### src/rtl/clk_speed_ctrl_pkg.sv
// Shared front-panel speed-control definitions: mode encoding and width,
// reused by the CPU top and the display logic.
package clk_speed_ctrl_pkg;

  localparam int MODE_W = 2;

  typedef enum logic [MODE_W-1:0] {
    MODE_RUN_SLOW = 2'd0,
    MODE_RUN_FAST = 2'd1,
    MODE_STEP     = 2'd2,
    MODE_ILLEGAL  = 2'd3
  } mode_e;

endpackage

### src/rtl/btn_debounce.sv
// One front-panel input: 2-flop synchroniser, strobe-paced sample history,
// debounced level and a one-clk pulse on its rising edge.
module btn_debounce #(
  parameter int DEB_LEN = 4
) (
  input  logic clk,
  input  logic reset_n,
  input  logic strobe,
  input  logic raw,
  output logic level,
  output logic rise
);

  logic               sync1_q, sync2_q;
  logic [DEB_LEN-1:0] hist_q, hist_d;
  logic               level_q, level_d;
  logic               rise_q, rise_d;

  // History shift on strobe; level flips only once the whole history agrees.
  always_comb begin
    hist_d  = hist_q;
    level_d = level_q;
    rise_d  = 1'b0;
    if (strobe) begin
      hist_d = {hist_q[DEB_LEN-2:0], sync2_q};
    end else begin
      hist_d = hist_q;
    end
    if ((hist_q == {DEB_LEN{1'b1}}) && !level_q) begin
      level_d = 1'b1;
    end else if ((hist_q == {DEB_LEN{1'b0}}) && level_q) begin
      level_d = 1'b0;
    end else begin
      level_d = level_q;
    end
    rise_d = level_d & ~level_q;
  end

  // Synchroniser, history and debounced state registers.
  always_ff @(posedge clk or negedge reset_n) begin
    if (!reset_n) begin
      sync1_q <= 1'b0;
      sync2_q <= 1'b0;
      hist_q  <= {DEB_LEN{1'b0}};
      level_q <= 1'b0;
      rise_q  <= 1'b0;
    end else begin
      sync1_q <= raw;
      sync2_q <= sync1_q;
      hist_q  <= hist_d;
      level_q <= level_d;
      rise_q  <= rise_d;
    end
  end

  assign level = level_q;
  assign rise  = rise_q;

endmodule

### src/rtl/clk_speed_ctrl.sv
// Front-panel clock speed control: debounces speed/step/run inputs and runs
// the RUN_SLOW / RUN_FAST / STEP mode machine feeding the CPU clock divider.
module clk_speed_ctrl
  import clk_speed_ctrl_pkg::*;
#(
  parameter int DEB_LEN = 4,
  parameter int CNT_W   = 8
) (
  input  logic             clk,
  input  logic             reset_n,
  input  logic             tick_src,
  input  logic             btn_speed,
  input  logic             btn_step,
  input  logic             sw_run,
  output logic             speed_select,
  output logic             cpu_run,
  output logic             step_pulse,
  output logic [1:0]       mode,
  output logic [CNT_W-1:0] step_count
);

  logic tick_s1_q, tick_s2_q, tick_prev_q;
  logic strobe_s;
  logic speed_lvl, speed_rise, step_lvl, step_rise, run_lvl, run_rise;
  logic deb_unused;

  mode_e            state_q, state_d;
  logic             speed_select_q, speed_select_d;
  logic             cpu_run_q, cpu_run_d;
  logic             step_pulse_q, step_pulse_d;
  logic [CNT_W-1:0] step_count_q, step_count_d;
  logic             step_fire_s;

  assign strobe_s = tick_s2_q & ~tick_prev_q;

  btn_debounce #(.DEB_LEN(DEB_LEN)) u_deb_speed (
    .clk(clk), .reset_n(reset_n), .strobe(strobe_s), .raw(btn_speed),
    .level(speed_lvl), .rise(speed_rise)
  );
  btn_debounce #(.DEB_LEN(DEB_LEN)) u_deb_step (
    .clk(clk), .reset_n(reset_n), .strobe(strobe_s), .raw(btn_step),
    .level(step_lvl), .rise(step_rise)
  );
  btn_debounce #(.DEB_LEN(DEB_LEN)) u_deb_run (
    .clk(clk), .reset_n(reset_n), .strobe(strobe_s), .raw(sw_run),
    .level(run_lvl), .rise(run_rise)
  );

  // Only the speed/step press pulses and the run level drive the FSM.
  assign deb_unused = ^{speed_lvl, step_lvl, run_rise};

  // Next mode in priority order, plus registered outputs of the entered state.
  always_comb begin
    state_d        = state_q;
    speed_select_d = speed_select_q;
    cpu_run_d      = cpu_run_q;
    step_pulse_d   = 1'b0;
    step_count_d   = step_count_q;
    case (state_q)
      MODE_RUN_SLOW: begin
        if (!run_lvl) state_d = MODE_STEP;
        else if (speed_rise) state_d = MODE_RUN_FAST;
        else state_d = MODE_RUN_SLOW;
      end
      MODE_RUN_FAST: begin
        if (!run_lvl) state_d = MODE_STEP;
        else if (speed_rise) state_d = MODE_RUN_SLOW;
        else state_d = MODE_RUN_FAST;
      end
      MODE_STEP: begin
        if (run_lvl) state_d = MODE_RUN_SLOW;
        else state_d = MODE_STEP;
      end
      default: state_d = MODE_RUN_SLOW;
    endcase
    speed_select_d = (state_d != MODE_RUN_FAST);
    cpu_run_d      = (state_d == MODE_RUN_SLOW) || (state_d == MODE_RUN_FAST);
    // A step counts only when STEP is both the current and the next state.
    step_fire_s    = (state_q == MODE_STEP) && (state_d == MODE_STEP) && step_rise;
    step_pulse_d   = step_fire_s;
    if (step_fire_s) begin
      step_count_d = step_count_q + {{(CNT_W-1){1'b0}}, 1'b1};
    end else begin
      step_count_d = step_count_q;
    end
  end

  // Tick synchroniser/edge register and FSM/output registers.
  always_ff @(posedge clk or negedge reset_n) begin
    if (!reset_n) begin
      tick_s1_q      <= 1'b0;
      tick_s2_q      <= 1'b0;
      tick_prev_q    <= 1'b0;
      state_q        <= MODE_RUN_SLOW;
      speed_select_q <= 1'b1;
      cpu_run_q      <= 1'b1;
      step_pulse_q   <= 1'b0;
      step_count_q   <= {CNT_W{1'b0}};
    end else begin
      tick_s1_q      <= tick_src;
      tick_s2_q      <= tick_s1_q;
      tick_prev_q    <= tick_s2_q;
      state_q        <= state_d;
      speed_select_q <= speed_select_d;
      cpu_run_q      <= cpu_run_d;
      step_pulse_q   <= step_pulse_d;
      step_count_q   <= step_count_d;
    end
  end

  assign mode         = state_q;
  assign speed_select = speed_select_q;
  assign cpu_run      = cpu_run_q;
  assign step_pulse   = step_pulse_q;
  assign step_count   = step_count_q;

endmodule
### config.mk
export PLATFORM = ihp-sg13g2
export DESIGN_NAME = clk_speed_ctrl
export DESIGN_NICKNAME = d
export VERILOG_FILES = /design/src/rtl/clk_speed_ctrl_pkg.sv /design/src/rtl/btn_debounce.sv /design/src/rtl/clk_speed_ctrl.sv
export SDC_FILE = /design/constraint.sdc
export NUM_CORES = 1
export LEC_CHECK = 0
export BUFFER_PORTS_ARGS = -buffer_cell sg13g2_buf_4
export CAP_MARGIN = 20
export CORE_MARGIN = 22
export CORE_UTILIZATION = 55
export CTS_CLUSTER_DIAMETER = 40
export DETAILED_ROUTE_END_ITERATION = 16
export HOLD_SLACK_MARGIN = 0.08
export MAX_ROUTING_LAYER = Metal4
export PLACE_DENSITY = 0.8
export SLEW_MARGIN = 10
export SYNTH_ARGS = -nofsm -noshare
export SYNTH_HDL_FRONTEND = slang
export SYNTH_SLANG_ARGS = --single-unit
### constraint.sdc
create_clock -name clk -period 1.1 [get_ports clk]
set_input_delay 0.22 -clock clk [delete_from_list [all_inputs] [get_ports clk]]
set_output_delay 0.22 -clock clk [all_outputs]
set_load 0.05 [all_outputs]
### ihp-sg13g2_excerpts/config.mk
# Excerpt of ihp-sg13g2/config.mk
# The design's config.mk overrides what is set with ?=.
export DONT_USE_CELLS += \
sg13g2_lgcp_1 \
sg13g2_sighold \
sg13g2_slgcp_1 \
sg13g2_dfrbp_2
export MIN_ROUTING_LAYER    ?= Metal2
export MAX_ROUTING_LAYER    ?= Metal5
### ihp-sg13g2_excerpts/tech.lef
# Excerpt of ihp-sg13g2/lef/sg13g2_tech.lef
LAYER Metal2
  TYPE ROUTING ;
  DIRECTION VERTICAL ;
  PITCH 0.48 ;
  WIDTH 0.20 ;
END Metal2
LAYER Metal3
  TYPE ROUTING ;
  DIRECTION HORIZONTAL ;
  PITCH 0.42 ;
  WIDTH 0.20 ;
END Metal3
LAYER Metal4
  TYPE ROUTING ;
  DIRECTION VERTICAL ;
  PITCH 0.48 ;
  WIDTH 0.20 ;
END Metal4
LAYER Metal5
  TYPE ROUTING ;
  DIRECTION HORIZONTAL ;
  PITCH 0.42 ;
  WIDTH 0.20 ;
END Metal5
# Excerpt of ihp-sg13g2/lef/sg13g2_stdcell.lef
SITE CoreSite
  CLASS CORE ;
  SIZE 0.48 BY 3.78 ;
END CoreSite
### ihp-sg13g2_excerpts/setRC.tcl
# Excerpt of ihp-sg13g2/setRC.tcl
# kohm/um and pF/um, for estimates until the routed wires are extracted.
set_layer_rc -layer Metal2 -resistance 2.53519E-03 -capacitance 1.69121E-04
set_layer_rc -layer Metal3 -resistance 1.54329E-03 -capacitance 1.82832E-04
set_layer_rc -layer Metal4 -resistance 6.31424E-04 -capacitance 1.66454E-04
set_layer_rc -layer Metal5 -resistance 6.84051E-04 -capacitance 8.57431E-05
set_wire_rc -signal -resistance 2.07259E-03 -capacitance 1.73072E-04
set_wire_rc -clock -resistance 2.48603E-03 -capacitance 1.44812E-04
### ihp-sg13g2_excerpts/cells.lib
/* Excerpt of the cell library that the flow read, with its values unchanged. Cells: for some kinds
   of gate, the type with the most instances after synthesis of run 1. It also covers part of the
   worst setup path after synthesis of run 1. Some of that path's arcs have their delay table, with
   only the index points near the path's slews and loads. Of an arc's conditions, only those that
   set its delay on the path are kept. Everything else is left out. */
/* ihp-sg13g2/lib/sg13g2_stdcell_typ_1p20V_25C.lib */
library (sg13g2_stdcell_typ_1p20V_25C) {
  delay_model : table_lookup;
  capacitive_load_unit (1,pf);
  leakage_power_unit : "1pW";
  time_unit : "1ns";
  voltage_unit : "1V";
  nom_temperature : 25;
  nom_voltage : 1.2;
  operating_conditions (sg13g2_stdcell_typ_1p20V_25C) {
    process : 1;
    temperature : 25;
    voltage : 1.2;
  }
  lu_table_template (TIMING_DELAY_7x7ds1) {
    variable_1 : input_net_transition;
    variable_2 : total_output_net_capacitance;
  }
  cell (sg13g2_dfrbpq_1) {
    area : 48.9888;
    cell_leakage_power : 510.516;
    pin (Q) {
      direction : "output";
      function : "IQ";
      timing () {
        related_pin : "CLK";
        timing_sense : non_unate;
        timing_type : rising_edge;
        cell_rise (TIMING_DELAY_7x7ds1) {
          index_1 ("0.0186, 0.0966");
          index_2 ("0.039, 0.0648, 0.108");
          values ( \
            "0.264872, 0.336742, 0.456284", \
            "0.303134, 0.374646, 0.494267" \
          );
        }
      }
    }
    pin (CLK) {
      direction : "input";
      capacitance : 0.00276968;
    }
    pin (D) {
      direction : "input";
      capacitance : 0.00141962;
    }
    pin (RESET_B) {
      direction : "input";
      capacitance : 0.00508666;
    }
    ff (IQ,IQN) {
      clear : "RESET_B'";
      clocked_on : "CLK";
      next_state : "D";
    }
  }
  cell (sg13g2_mux2_1) {
    area : 18.144;
    cell_leakage_power : 246.339;
    pin (X) {
      direction : "output";
      function : "(!S*A0)+(S*A1)";
    }
    pin (A0) {
      direction : "input";
      capacitance : 0.00278055;
    }
    pin (A1) {
      direction : "input";
      capacitance : 0.00288461;
    }
    pin (S) {
      direction : "input";
      capacitance : 0.00505031;
    }
  }
  cell (sg13g2_nand3_1) {
    area : 9.072;
    cell_leakage_power : 87.1848;
    pin (Y) {
      direction : "output";
      function : "!(A*B*C)";
      timing () {
        related_pin : "B";
        timing_sense : negative_unate;
        timing_type : combinational;
        cell_fall (TIMING_DELAY_7x7ds1) {
          index_1 ("0.174, 0.3294");
          index_2 ("0.001, 0.0234, 0.039");
          values ( \
            "0.0964369, 0.254611, 0.349713", \
            "0.119542, 0.308527, 0.411013" \
          );
        }
      }
    }
    pin (A) {
      direction : "input";
      capacitance : 0.00287977;
    }
    pin (B) {
      direction : "input";
      capacitance : 0.00300949;
    }
    pin (C) {
      direction : "input";
      capacitance : 0.00297917;
    }
  }
  cell (sg13g2_nor4_1) {
    area : 10.8864;
    pin (Y) {
      direction : "output";
      function : "!(A+B+C+D)";
      timing () {
        related_pin : "C";
        timing_sense : negative_unate;
        timing_type : combinational;
        cell_rise (TIMING_DELAY_7x7ds1) {
          index_1 ("0.0966, 0.174, 0.3294, 0.6408");
          index_2 ("0.001, 0.0234, 0.039");
          values ( \
            "0.121566, 0.390387, 0.574334", \
            "0.138547, 0.414868, 0.598958", \
            "0.163263, 0.464243, 0.65016", \
            "0.196513, 0.553397, 0.750414" \
          );
        }
      }
    }
    pin (A) {
      direction : "input";
      capacitance : 0.00298675;
    }
    pin (B) {
      direction : "input";
      capacitance : 0.003003;
    }
    pin (C) {
      direction : "input";
      capacitance : 0.00297233;
    }
    pin (D) {
      direction : "input";
      capacitance : 0.00283259;
    }
  }
  cell (sg13g2_xor2_1) {
    area : 14.5152;
    pin (X) {
      direction : "output";
      function : "(A^B)";
      timing () {
        related_pin : "B";
        timing_sense : positive_unate;
        timing_type : combinational;
        when : "!A";
        cell_rise (TIMING_DELAY_7x7ds1) {
          index_1 ("0.0186, 0.0966, 0.174");
          index_2 ("0.001, 0.0234, 0.039");
          values ( \
            "0.0748588, 0.203347, 0.292217", \
            "0.106176, 0.236836, 0.326459", \
            "0.127468, 0.258204, 0.347816" \
          );
        }
      }
    }
    pin (A) {
      direction : "input";
      capacitance : 0.00574527;
    }
    pin (B) {
      direction : "input";
      capacitance : 0.00513561;
    }
  }
}
Word-level counts from Yosys, hierarchy flattened
Index checks and enable logic that the tools add are counted.

Register bits after elaboration: 39. Output and inout bits: 13. Input port bits: 6.

Reduce and logical (&&, ||, !) cells: 18. Bitwise operators: 6. Eq/ne operators: 8. Add/sub/neg operators: 1. Muxes and demuxes: 12.

Operator list (count): == test 4 bit (second input constant) (3); zero test 4 bit (3); adder 8 x 1 -> 8 bit (second input constant) (1); logical AND 1 bit (8); 2-to-1 mux 1 bit (8); 2-to-1 mux 2 bit (3); case mux 2 bit (3 select lines) (1); == test 2 x 1 -> 1 bit (second input constant) (2); == test 2 bit (second input constant) (2); zero test 2 bit (2); AND 1 bit (3); zero test 1 bit (3); inverter 1 bit (3); != test 2 x 1 -> 1 bit (second input constant) (1); nonzero test 2 bit (1); logical OR 1 bit (1).

Longest topological paths before layout
Gate-level depths: netlist of run 1.

Depth after elaboration: 6. Gate-level depth with buffers: 4. Mapped depth without buffers: 3.

Hierarchy
A second synthesis of run 1 with hierarchy kept.

Cells, all modules: 108. Area total of the unflattened synthesis: 2716.2 um2.

By module, submodules not included: btn_debounce (area an instance 533.4 um2, cells each 20, seq. area each 391.9 um2, instances 3); clk_speed_ctrl (area an instance 1115.9 um2, cells each 48, seq. area each 783.8 um2, instances 1).

Least setup slack after synthesis of run 1
Ideal clock, no wire load.

Kind: reg2reg. Start: reg step_count_q[0] (netlist: step_count[0]). End: reg step_count_q[5] (netlist: step_count[5]). Buffers on the path: 0. Arrival: 863 ps. Library setup time: 130 ps. Path slack: 108 ps. Cell stages (with the launch flop): 4. Cell sequence: dfrbpq_1 > nand3_1 > nor4_1 > xor2_1.

Word-level cells in the longest chain between the ends: 1.

RTL lines: start: declaration (line clk_speed_ctrl.sv:31) `logic [CNT_W-1:0] step_count_q, step_count_d;`; start signal: assignment (line clk_speed_ctrl.sv:98) `step_count_q <= {CNT_W{1'b0}};`; start signal: assignment (line clk_speed_ctrl.sv:107) `step_count_q <= step_count_d;`; adder 8 x 1 -> 8 bit (line clk_speed_ctrl.sv:82) `step_count_d = step_count_q + {{(CNT_W-1){1'b0}}, 1'b1};`.

No other way between the ends. A chain may end at the register's enable or synchronous reset.

Worst setup path in the final report of run 1
Ends and elaborated chain as after synthesis.

Use of the excerpt's cells after synthesis of run 1
Instances and area: dfrbpq_1 (count 39, total area 1910.6 um2); mux2_1 (count 10, total area 181.4 um2); nand3_1 (count 6, total area 54.4 um2); xor2_1 (count 5, total area 72.6 um2); nor4_1 (count 4, total area 43.5 um2); types not in the excerpt (15) (count 40, total area 370.1 um2); all cells (count 104, total area 2632.7 um2).

Worst setup path after synthesis of run 1, arc by arc
Ideal clock, no wire load.

Kind: reg2reg. Launch clock arrival: 0.0000 ns.

Arcs: dfrbpq_1 (pins CLK -> Q, transitions rise -> rise, input slew 0.0000 ns, load capacitance 0.0650 pF, arc delay 0.3281 ns, arrival at the output 0.3281 ns); nand3_1 (pins B -> Y, transitions rise -> fall, input slew 0.2696 ns, load capacitance 0.0144 pF, arc delay 0.2169 ns, arrival at the output 0.5450 ns); nor4_1 (pins C -> Y, transitions fall -> rise, input slew 0.1751 ns, load capacitance 0.0052 pF, arc delay 0.1908 ns, arrival at the output 0.7358 ns); xor2_1 (pins B -> X, transitions rise -> rise, input slew 0.1628 ns, load capacitance 0.0014 pF, arc delay 0.1268 ns, arrival at the output 0.8626 ns).

Arrival: 0.8626 ns. Required time: 0.9701 ns. Path slack: 0.1076 ns.

==> results of run 1 <==
==> power breakdown <==
part	switching (mW)	internal, mW	total (mW)
sequential	0.119	2.17	2.29
combinational	0.183	0.178	0.361
clock	0.287	0.164	0.450
==> routing by layer <==
layer / wire [µm] / vias to the layer above / part of all wire
Metal1: - / 468 / -
Metal2: 1928 / 405 / 0.53
Metal3: 1624 / 18 / 0.45
Metal4: 56 / 0 / 0.016
Metal5: 0 / - / 0
==> cell type report <==
type,count,area (µm²)
timing repair buffer,31,408.2
clock inverter,1,5.443
inverter,6,32.66
sequential,39,1911
multi-input combinational,58,680.4
clock buffer,9,81.65
fill,196,1551
==> placed cells by master (no fill, tap or decap) <==
master	count
xor2_1	5
xnor2_1	4
dfrbpq_1	39
nor2b_2	1
nand2b_1	3
a21oi_1	3
o21ai_1	4
nor2_1	2
buf_4	18
nand2b_2	1
buf_1	8
and2_1	1
inv_1	7
nand2_1	3
dlygate4sd3_1	4
nor4_1	4
or3_1	1
buf_2	9
nand4_1	2
mux2_1	10
nand3_1	6
buf_8	1
nor3_1	6
nor2b_1	2
==> flip-flops by register name, indices dropped and copies added (netlist names) <==
| signal | count |
|---|---|
| cpu_run | 1 |
| u_deb_run.level | 1 |
| u_deb_speed.sync1_q | 1 |
| u_deb_run.sync2_q | 1 |
| u_deb_speed.rise | 1 |
| tick_s2_q | 1 |
| tick_prev_q | 1 |
| step_pulse | 1 |
| tick_s1_q | 1 |
| u_deb_step.hist_q | 4 |
| u_deb_speed.sync2_q | 1 |
| u_deb_run.sync1_q | 1 |
| u_deb_step.level | 1 |
| u_deb_step.sync1_q | 1 |
| u_deb_speed.hist_q | 4 |
| mode | 2 |
| u_deb_speed.level | 1 |
| u_deb_step.sync2_q | 1 |
| step_count | 8 |
| u_deb_run.hist_q | 4 |
| u_deb_step.rise | 1 |
| speed_select | 1 |
==> through the flow <==
stage | setup WS (ps) | total power [mW] | instances | cell area [µm²]
after floorplan | 107.6 | 2.522 | 104 | 2633
after CTS | 163.7 | 3.127 | 144 | 3119
after detailed placement | 188.2 | 2.682 | 130 | 2967
after global routing | 78.49 | 3.214 | 144 | 3119
final | 162.2 | 3.105 | 144 | 3119
after global placement | 248.8 | 2.651 | 130 | 2967
==> cells by family after synthesis <==
logic type,count (synthesis)
buffers and inverters,7
flip-flops,39
AO/OA/AOI/OAI,7
AND/OR/NAND/NOR,32
XOR/XNOR,9
multiplexers,10
==> worst paths after layout <==
path	end	slack, ps	start
setup / recovery	step_count[5]	160	step_count[0]
setup reg to reg	step_count[5]	160	step_count[0]
min in group clk	u_deb_speed.sync2_q	200	u_deb_speed.sync1_q
hold / removal	u_deb_speed.hist_q[2]	190	reset_n
max in group asynchronous	step_count[6]	640	reset_n
hold reg to reg	u_deb_speed.sync2_q	200	u_deb_speed.sync1_q
==> repair_timing <==
action / CTS / global route
resized for setup: 0 / 0
endpoints found under the hold margin: 4 / 0
hold buffers: 4 / 0
==> impl_metrics.tcl, run 1 <==
set metrics [dict create \
    synth-seq-area-share 0.7257 \
    fin_tns_setup_ps 0 \
    final_max_slew_viol_count 0 \
    period_share 0.8525 \
    reg2reg_depth 3 \
    relSlewSlack 0.9153 \
    maxCapViolCount 0 \
    cts_max_level 3 \
    global_route.usage.metal4 0 \
    syn2layout_area_growth_pct 18.47 \
    crit_chain "nand3_1 -> nor4_1 -> xor2_1" \
    tightestPinTransition_ps 212.4 \
    detail_route.wl_per_cell_um 25.06 \
    hold_viol 0 \
    die_w_um 113.2 \
    synthTopCellsByCount "dfrbpq_1, mux2_1, inv_1, nand3_1, nor3_1" \
    synth_most_common_cell "dfrbpq_1" \
    synth_seq_cells 39 \
    grt.total_usage 0.06168 \
    synth_comb_area_leader "simple AND/OR/NAND/NOR gates" \
    ant_nets 0 \
    synth-simple-area-share 0.1158 \
    portBuffers 18 \
    critPathMaxFanout 5 \
    setup_violations 0 \
    via_count 891 \
    dpl.hpwl_um 2685 \
    metal2_usage 0.1170 \
    timing.fmax_mhz 1066 \
    die_area_um2 12810 \
    synth_mux_area_frac 0.06892 \
    synth_xor_area_frac 0.04962 \
    grt_first_pass_wirelength_um 5947 \
    p_leak_nw 121.7 \
    synth.avg_cell_area_um2 25.31 \
    die_h_um 113.2 \
    ys_warn_count 1 \
    fin_util 0.6678 \
    clock_latency_ps 230 \
    yosys-top-cells-area "dfrbpq_1, mux2_1, xor2_1, xnor2_1, nand3_1" \
    route.detailed.drc 0 \
    netlist_instances 104 \
    rows 18 \
    rsz0062_at_grt "no" \
    start_util 0.5637 \
    ctsLongestPathBuffers 2 \
    busiest_layer "Metal2" \
    critPathArrivalTime_ps 1050 \
    synth_compound_area_frac 0.02412 \
    grt_max_degree 9 \
    syn_nets 110 \
    finClkSkew_ps 4.412 \
    cts_tree "built" \
    drive_gt1_frac 0.2083 \
    critPathCaptureType "register" \
    status "finished clean" \
    path_clk_slew_ps 60 \
    synth_cell_types 20 \
    cts_setup_buffers 0 \
    grt_pass1_vias 908 \
    drt-total-wl_um 3609 \
    core_um2 4670 \
    num_io_pins 19 \
    power_density_nw_per_um2 995.5 \
    ys.flop_type "dfrbpq_1" \
    insertedDiodeCount 0 \
    final_nets 151 \
    critPathTopFamily "simple AND/OR/NAND/NOR gates" \
    cp_num_buf_inv 0 \
    antenna_found_initial 0 \
    netlist_area_um2 2633 \
    yosys.area.top_type_share 0.7257 \
    hold_ws_ps 186.0 \
    clock-root-buffer "buf_2" \
    drv_fanout 0 \
    min_path_type "primary input to asynchronous set/reset pin" \
    cp.required_ps 1210 \
    first_pass_iters 4 \
    clock_sinks 39 \
    worst-path-stages 3 \
    crit_type "register to register" \
    gp_congestion 0.6156 \
    cts_inserted_buffers 9 \
    drt_iter0_drc 55 \
    nWellTaps 0 \
    routed_via_density 6.188 \
    crit_path_start_kind "register" \
    use_metal3 0.06640 \
    finalCriticalPeriod_ps 937.8 \
    slowest_delay_ps 240 \
    overflow 0 \
    synth_top_cell_by_area "dfrbpq_1" \
    crit_path_top_delay_cell "dfrbpq_1" \
    vdd_drop_max_mv 8.115 \
]
(Power assumes the default switching activity.)
==> run 2, diff against run 1 <==
--- a/config.mk
+++ b/config.mk
@@ -13,7 +13,7 @@
 export DETAILED_ROUTE_END_ITERATION = 16
 export HOLD_SLACK_MARGIN = 0.08
 export MAX_ROUTING_LAYER = Metal4
-export PLACE_DENSITY = 0.8
+export PLACE_DENSITY_LB_ADDON = 0.1
 export SLEW_MARGIN = 10
 export SYNTH_ARGS = -nofsm -noshare
 export SYNTH_HDL_FRONTEND = slang
==> run 2 against run 1 <==
Worst hold slack better by 11 ps. Sequential share of layout area up 0.29 points. Critical path depth unchanged. Clock power down 1%. Global-route usage down 0.71 points. Via count down 5.7%. Sequential cell count unchanged. Register-to-register slack worse by 20 ps. Cell area down 0.47%. Critical endpoint is now step_count[6]. Largest power group unchanged.
==> impl_metrics.tcl, run 2 (synthesized netlist as in run 1, its figures left out) <==
set metrics [dict create \
    status "finished clean" \
    num_io_pins 19 \
    power_density_nw_per_um2 993.6 \
    pre_cts_ws_ps 189.0 \
    layout_common_cells "dfrbpq_1, buf_4, mux2_1" \
    layout_commonest_cell "dfrbpq_1" \
    placed_cell_area_um2 2952 \
    min_path_type "primary input to asynchronous set/reset pin" \
    tightestPinTransition_ps 228.6 \
    cts_max_level 3 \
    first_pass_iters 4 \
    overflow 0 \
    hold_viol 0 \
    ctsLongestPathBuffers 2 \
    grt_pass1_vias 901 \
    drt-metal2-wl_um 1743 \
    gp_congestion 0.5963 \
    vdd_drop_max_mv 4.538 \
    finalCriticalPeriod_ps 953.5 \
    final_nets 149 \
    routed_via_density 5.915 \
    cts_inserted_buffers 9 \
    drive_gt1_frac 0.2113 \
    fin_tns_setup_ps 0 \
    core_um2 4670 \
    ant_nets 0 \
    p_leak_nw 121.5 \
    die_w_um 113.2 \
    syn2layout_area_growth_pct 17.92 \
    place_inst 128 \
    die_h_um 113.2 \
    final_max_slew_viol_count 0 \
    drv_fanout 0 \
    rsz0062_at_grt "no" \
    timing.fmax_mhz 1049 \
    insertedDiodeCount 0 \
    portBuffers 18 \
    crit_path_start_kind "register" \
    drt_iter0_drc 40 \
    grt_max_degree 9 \
    detail_route.wl_per_cell_um 23.16 \
    via_count 840 \
    largest_register_ffs 8 \
    fin_area_um2 3104 \
    rows 18 \
    grt.total_usage 0.05453 \
    nWellTaps 0 \
    period_share 0.8668 \
    dr_wl_metal4_um 32 \
    clock_latency_ps 230 \
    critPathMaxFanout 5 \
    finClkSkew_ps 5.212 \
    drt-total-wl_um 3289 \
    clock_sinks 39 \
    maxCapViolCount 0 \
    antenna_found_initial 0 \
    path_clk_slew_ps 60 \
    crit_type "register to register" \
    critPathCaptureType "register" \
    route.detailed.drc 0 \
    cp.required_ps 1210 \
    metal3_length_um 1513 \
    fin_total_pwr_mw 3.085 \
    fin_ws_ps 146.5 \
    critPathArrivalTime_ps 1060 \
    dpl.hpwl_um 2406 \
    cts_tree "built" \
    relSlewSlack 0.9088 \
    clock-root-buffer "buf_2" \
    grt_first_pass_wirelength_um 5241 \
    die_area_um2 12810 \
    setup_violations 0 \
    start_util 0.5637 \
    instances_no_fill 142 \
    cts_setup_buffers 0 \
]
==> run 2: cell count changes in the layout (fill, tap and decap cells not counted), sizes merged <==
cell	before	now
buf	36	34
==> run 2: per-stage QoR <==
stage | hold slack [ps] | util
CTS | 189.7 | 0.6647
detailed placement | 184.2 | 0.6321
finish | 196.9 | 0.6647
global route | 165.6 | 0.6647
floorplan | 183.6 | -
global placement | 183.7 | 0.6321
==> run 2: per-layer routing <==
metal	GRT usage	vias up	part of all wire
Metal4	0	0	0.0097
Metal5	-	-	0
Metal3	0.06182	3	0.46
Metal2	0.09923	374	0.53
Metal1	-	463	-
==> run 2: report_power, final <==
part | total, mW | internal [mW] | switching [mW]
sequential | 2.28 | 2.17 | 0.109
combinational | 0.356 | 0.178 | 0.178
clock | 0.445 | 0.164 | 0.281
==> run 2: worst paths after layout <==
kind                                  endpoint                start  depth (start not counted)  slack [ps]
setup / recovery                 step_count[6]        step_count[0]                          3         150
max in group asynchronous        step_count[6]              reset_n                          2         620
setup reg to reg                 step_count[6]        step_count[0]                          3         150
min in group clk           u_deb_speed.sync2_q  u_deb_speed.sync1_q                          0         200
hold / removal             u_deb_run.hist_q[0]              reset_n                          1         200
hold reg to reg            u_deb_speed.sync2_q  u_deb_speed.sync1_q                          0         200
==> run 2: layout make-up <==
| cell class | count | area, µm² |
|---|---|---|
| Clock buffer | 9 | 81.65 |
| Clock inverter | 1 | 5.443 |
| Fill cell | 202 | 1566 |
| Inverter | 6 | 32.66 |
| Multi-Input combinational cell | 58 | 680.4 |
| Sequential cell | 39 | 1911 |
| Timing Repair Buffer | 29 | 393.7 |
==> run 2: worst max-delay path, stage by stage, from the launching register on <==
cell and delay [ps]:
dfrbpq_1 240, nand3_1 220, nor4_1 240, xor2_1 140
==> run 2: timing repair <==
item,in CTS,in global routing
hold endpoints to repair,4,0
resized for setup,0,0
hold buffers,4,0
==> run 3, diff against run 2 <==
--- a/config.mk
+++ b/config.mk
@@ -6,9 +6,9 @@
 export NUM_CORES = 1
 export LEC_CHECK = 0
 export BUFFER_PORTS_ARGS = -buffer_cell sg13g2_buf_4
-export CAP_MARGIN = 20
+export CAP_MARGIN = 30
 export CORE_MARGIN = 22
-export CORE_UTILIZATION = 55
+export CORE_UTILIZATION = 50
 export CTS_CLUSTER_DIAMETER = 40
 export DETAILED_ROUTE_END_ITERATION = 16
 export HOLD_SLACK_MARGIN = 0.08
==> constraint.sdc (replaced) <==
create_clock -name clk -period 0.8 [get_ports clk]
set_input_delay 0.16 -clock clk [delete_from_list [all_inputs] [get_ports clk]]
set_output_delay 0.16 -clock clk [all_outputs]
set_load 0.05 [all_outputs]
==> run 3 against run 2 <==
Global-route usage is 0.54 points higher. Combinational power rose by 91%. Via count rose by 7.1%. Power grew 54%. Worst hold slack got worse by 56 ps. Count of clock-buffer cells in the layout grew 5. Final cell count up 13%. First-iteration DRC count shrank 28%. Routed wire length grew 16%. Setup slack worse by 140 ps. Clock skew decreased by 1.7 ps. Critical endpoint is now step_count[4]. Highest routed layer unchanged.
==> impl_metrics.tcl, run 3 (synthesized netlist as in run 1, its figures left out) <==
set metrics [dict create \
    status "finished clean" \
    drive_gt1_frac 0.3416 \
    largest_register_ffs 8 \
    tightestPinTransition_ps 244.7 \
    setup.worst_path.start "u_deb_run.level" \
    r2r_start "u_deb_run.level" \
    drv_fanout 0 \
    critPathCaptureType "register" \
    drt_iter0_drc 29 \
    rsz0062_at_grt "yes" \
    insertedDiodeCount 0 \
    final_max_slew_viol_count 0 \
    p_leak_nw 134.9 \
    nWellTaps 0 \
    ctsLongestPathBuffers 2 \
    fin_area_um2 3458 \
    finClkSkew_ps 3.535 \
    die_w_um 116.6 \
    relSlewSlack 0.9024 \
    maxCapViolCount 0 \
    route.detailed.drc 0 \
    hold_viol 0 \
    clock_latency_ps 220 \
    place_inst 140 \
    rows 19 \
    grt_pass1_vias 1021 \
    crit_path_start_kind "register" \
    routed_via_density 5.590 \
    num_io_pins 19 \
    cts_tree "built" \
    vdd_drop_max_mv 10.26 \
    grt_max_degree 9 \
    die_h_um 116.6 \
    syn2layout_area_growth_pct 31.36 \
    core_um2 5206 \
    finalCriticalPeriod_ps 792.2 \
    start_util 0.5058 \
    power_density_nw_per_um2 1370 \
    portBuffers 18 \
    min_path_type "primary input to asynchronous set/reset pin" \
    path_clk_slew_ps 40 \
    dr_wl_metal4_um 36 \
    cts_inserted_buffers 9 \
    layout_common_cells "dfrbpq_1, buf_4, buf_1" \
    first_pass_iters 4 \
    gp_congestion 0.6351 \
    instances_no_fill 161 \
    timing.fmax_mhz 1262 \
    dpl.hpwl_um 2817 \
    placed_cell_area_um2 3055 \
    metal3_length_um 1636 \
    crit_type "register to register" \
    die_area_um2 13590 \
    grt.total_usage 0.05995 \
    cp.required_ps 890 \
    detail_route.wl_per_cell_um 23.75 \
    drt-total-wl_um 3824 \
    layout_commonest_cell "dfrbpq_1" \
    clock-root-buffer "buf_4" \
    critPathArrivalTime_ps 890 \
    cts_max_level 3 \
    drt-metal2-wl_um 2151 \
    final_nets 163 \
    clock_sinks 39 \
    via_count 900 \
    setup_violations 0 \
    overflow 0 \
    grt_first_pass_wirelength_um 6400 \
    period_share 0.9903 \
    critPathMaxFanout 5 \
    antenna_found_initial 0 \
    ant_nets 0 \
]
==> run 3: changes by cell type in the layout (fill, tap and decap cells not counted) <==
cell,change
buf_4,+6
nor2_1,-2
buf_2,-2
dfrbpq_2,+8
buf_8,+7
nor2_2,+2
buf_1,+8
nor3_1,-1
nor4_2,+3
dfrbpq_1,-8
nor4_1,-3
nor3_2,+1
==> run 3: worst paths after layout <==
kind,slack (ps),depth (start not counted),to
setup / recovery,8,3,step_count[4]
setup reg to reg,8,3,step_count[4]
hold reg to reg,200,0,tick_s2_q
hold / removal,140,1,u_deb_step.level
max in group asynchronous,350,2,step_pulse
min in group clk,200,0,tick_s2_q
==> run 3: cell type report <==
type                       count  area, µm²
sequential                    39       1925
fill                         238       1747
multi-input combinational     58      727.6
timing repair buffer          43      600.6
clock buffer                  14      166.9
inverter                       6      32.66
clock inverter                 1      5.443
==> run 3: power breakdown <==
part	switching, mW	total, mW	internal [mW]
Sequential	0.124	3.14	3.01
Clock	0.436	0.922	0.486
Combinational	0.320	0.679	0.359
==> run 3: per-layer routing <==
layer | vias to the layer above | share of wire | GRT usage
Metal1 | 501 | - | -
Metal4 | 0 | 0.0094 | 0
Metal3 | 6 | 0.43 | 0.06693
Metal5 | - | 0 | -
Metal2 | 393 | 0.56 | 0.1105
==> run 3: worst max-delay path: stages, from the launching register on <==
cell and delay [ps]:
dfrbpq_1 180, nand2b_2 150, nor4_1 200, xor2_1 140
==> run 3: through the flow <==
step	setup WS, ps	hold slack, ps	TNS, ps	utilization	power [mW]
6_report	7.767	140.6	0	0.6643	4.736
5_1_grt	-44.17	122.1	-195.7	0.6643	4.916
4_1_cts	8.850	135.3	0	0.6581	4.738
3_5_place_dp	-67.53	190.0	-160.2	0.5870	3.724
3_3_place_gp	-46.89	185.6	-82.67	0.5870	3.693
2_1_floorplan	-70.53	183.6	-250.6	-	3.479
==> run 3: repair_timing <==
item                                   in CTS  in global routing
hold buffers                                4                  0
setup endpoints to repair                  11                 15
setup buffers                               2                  0
endpoints found under the hold margin       4                  0
pin swaps                                   1                  3
resized for setup                          15                  7
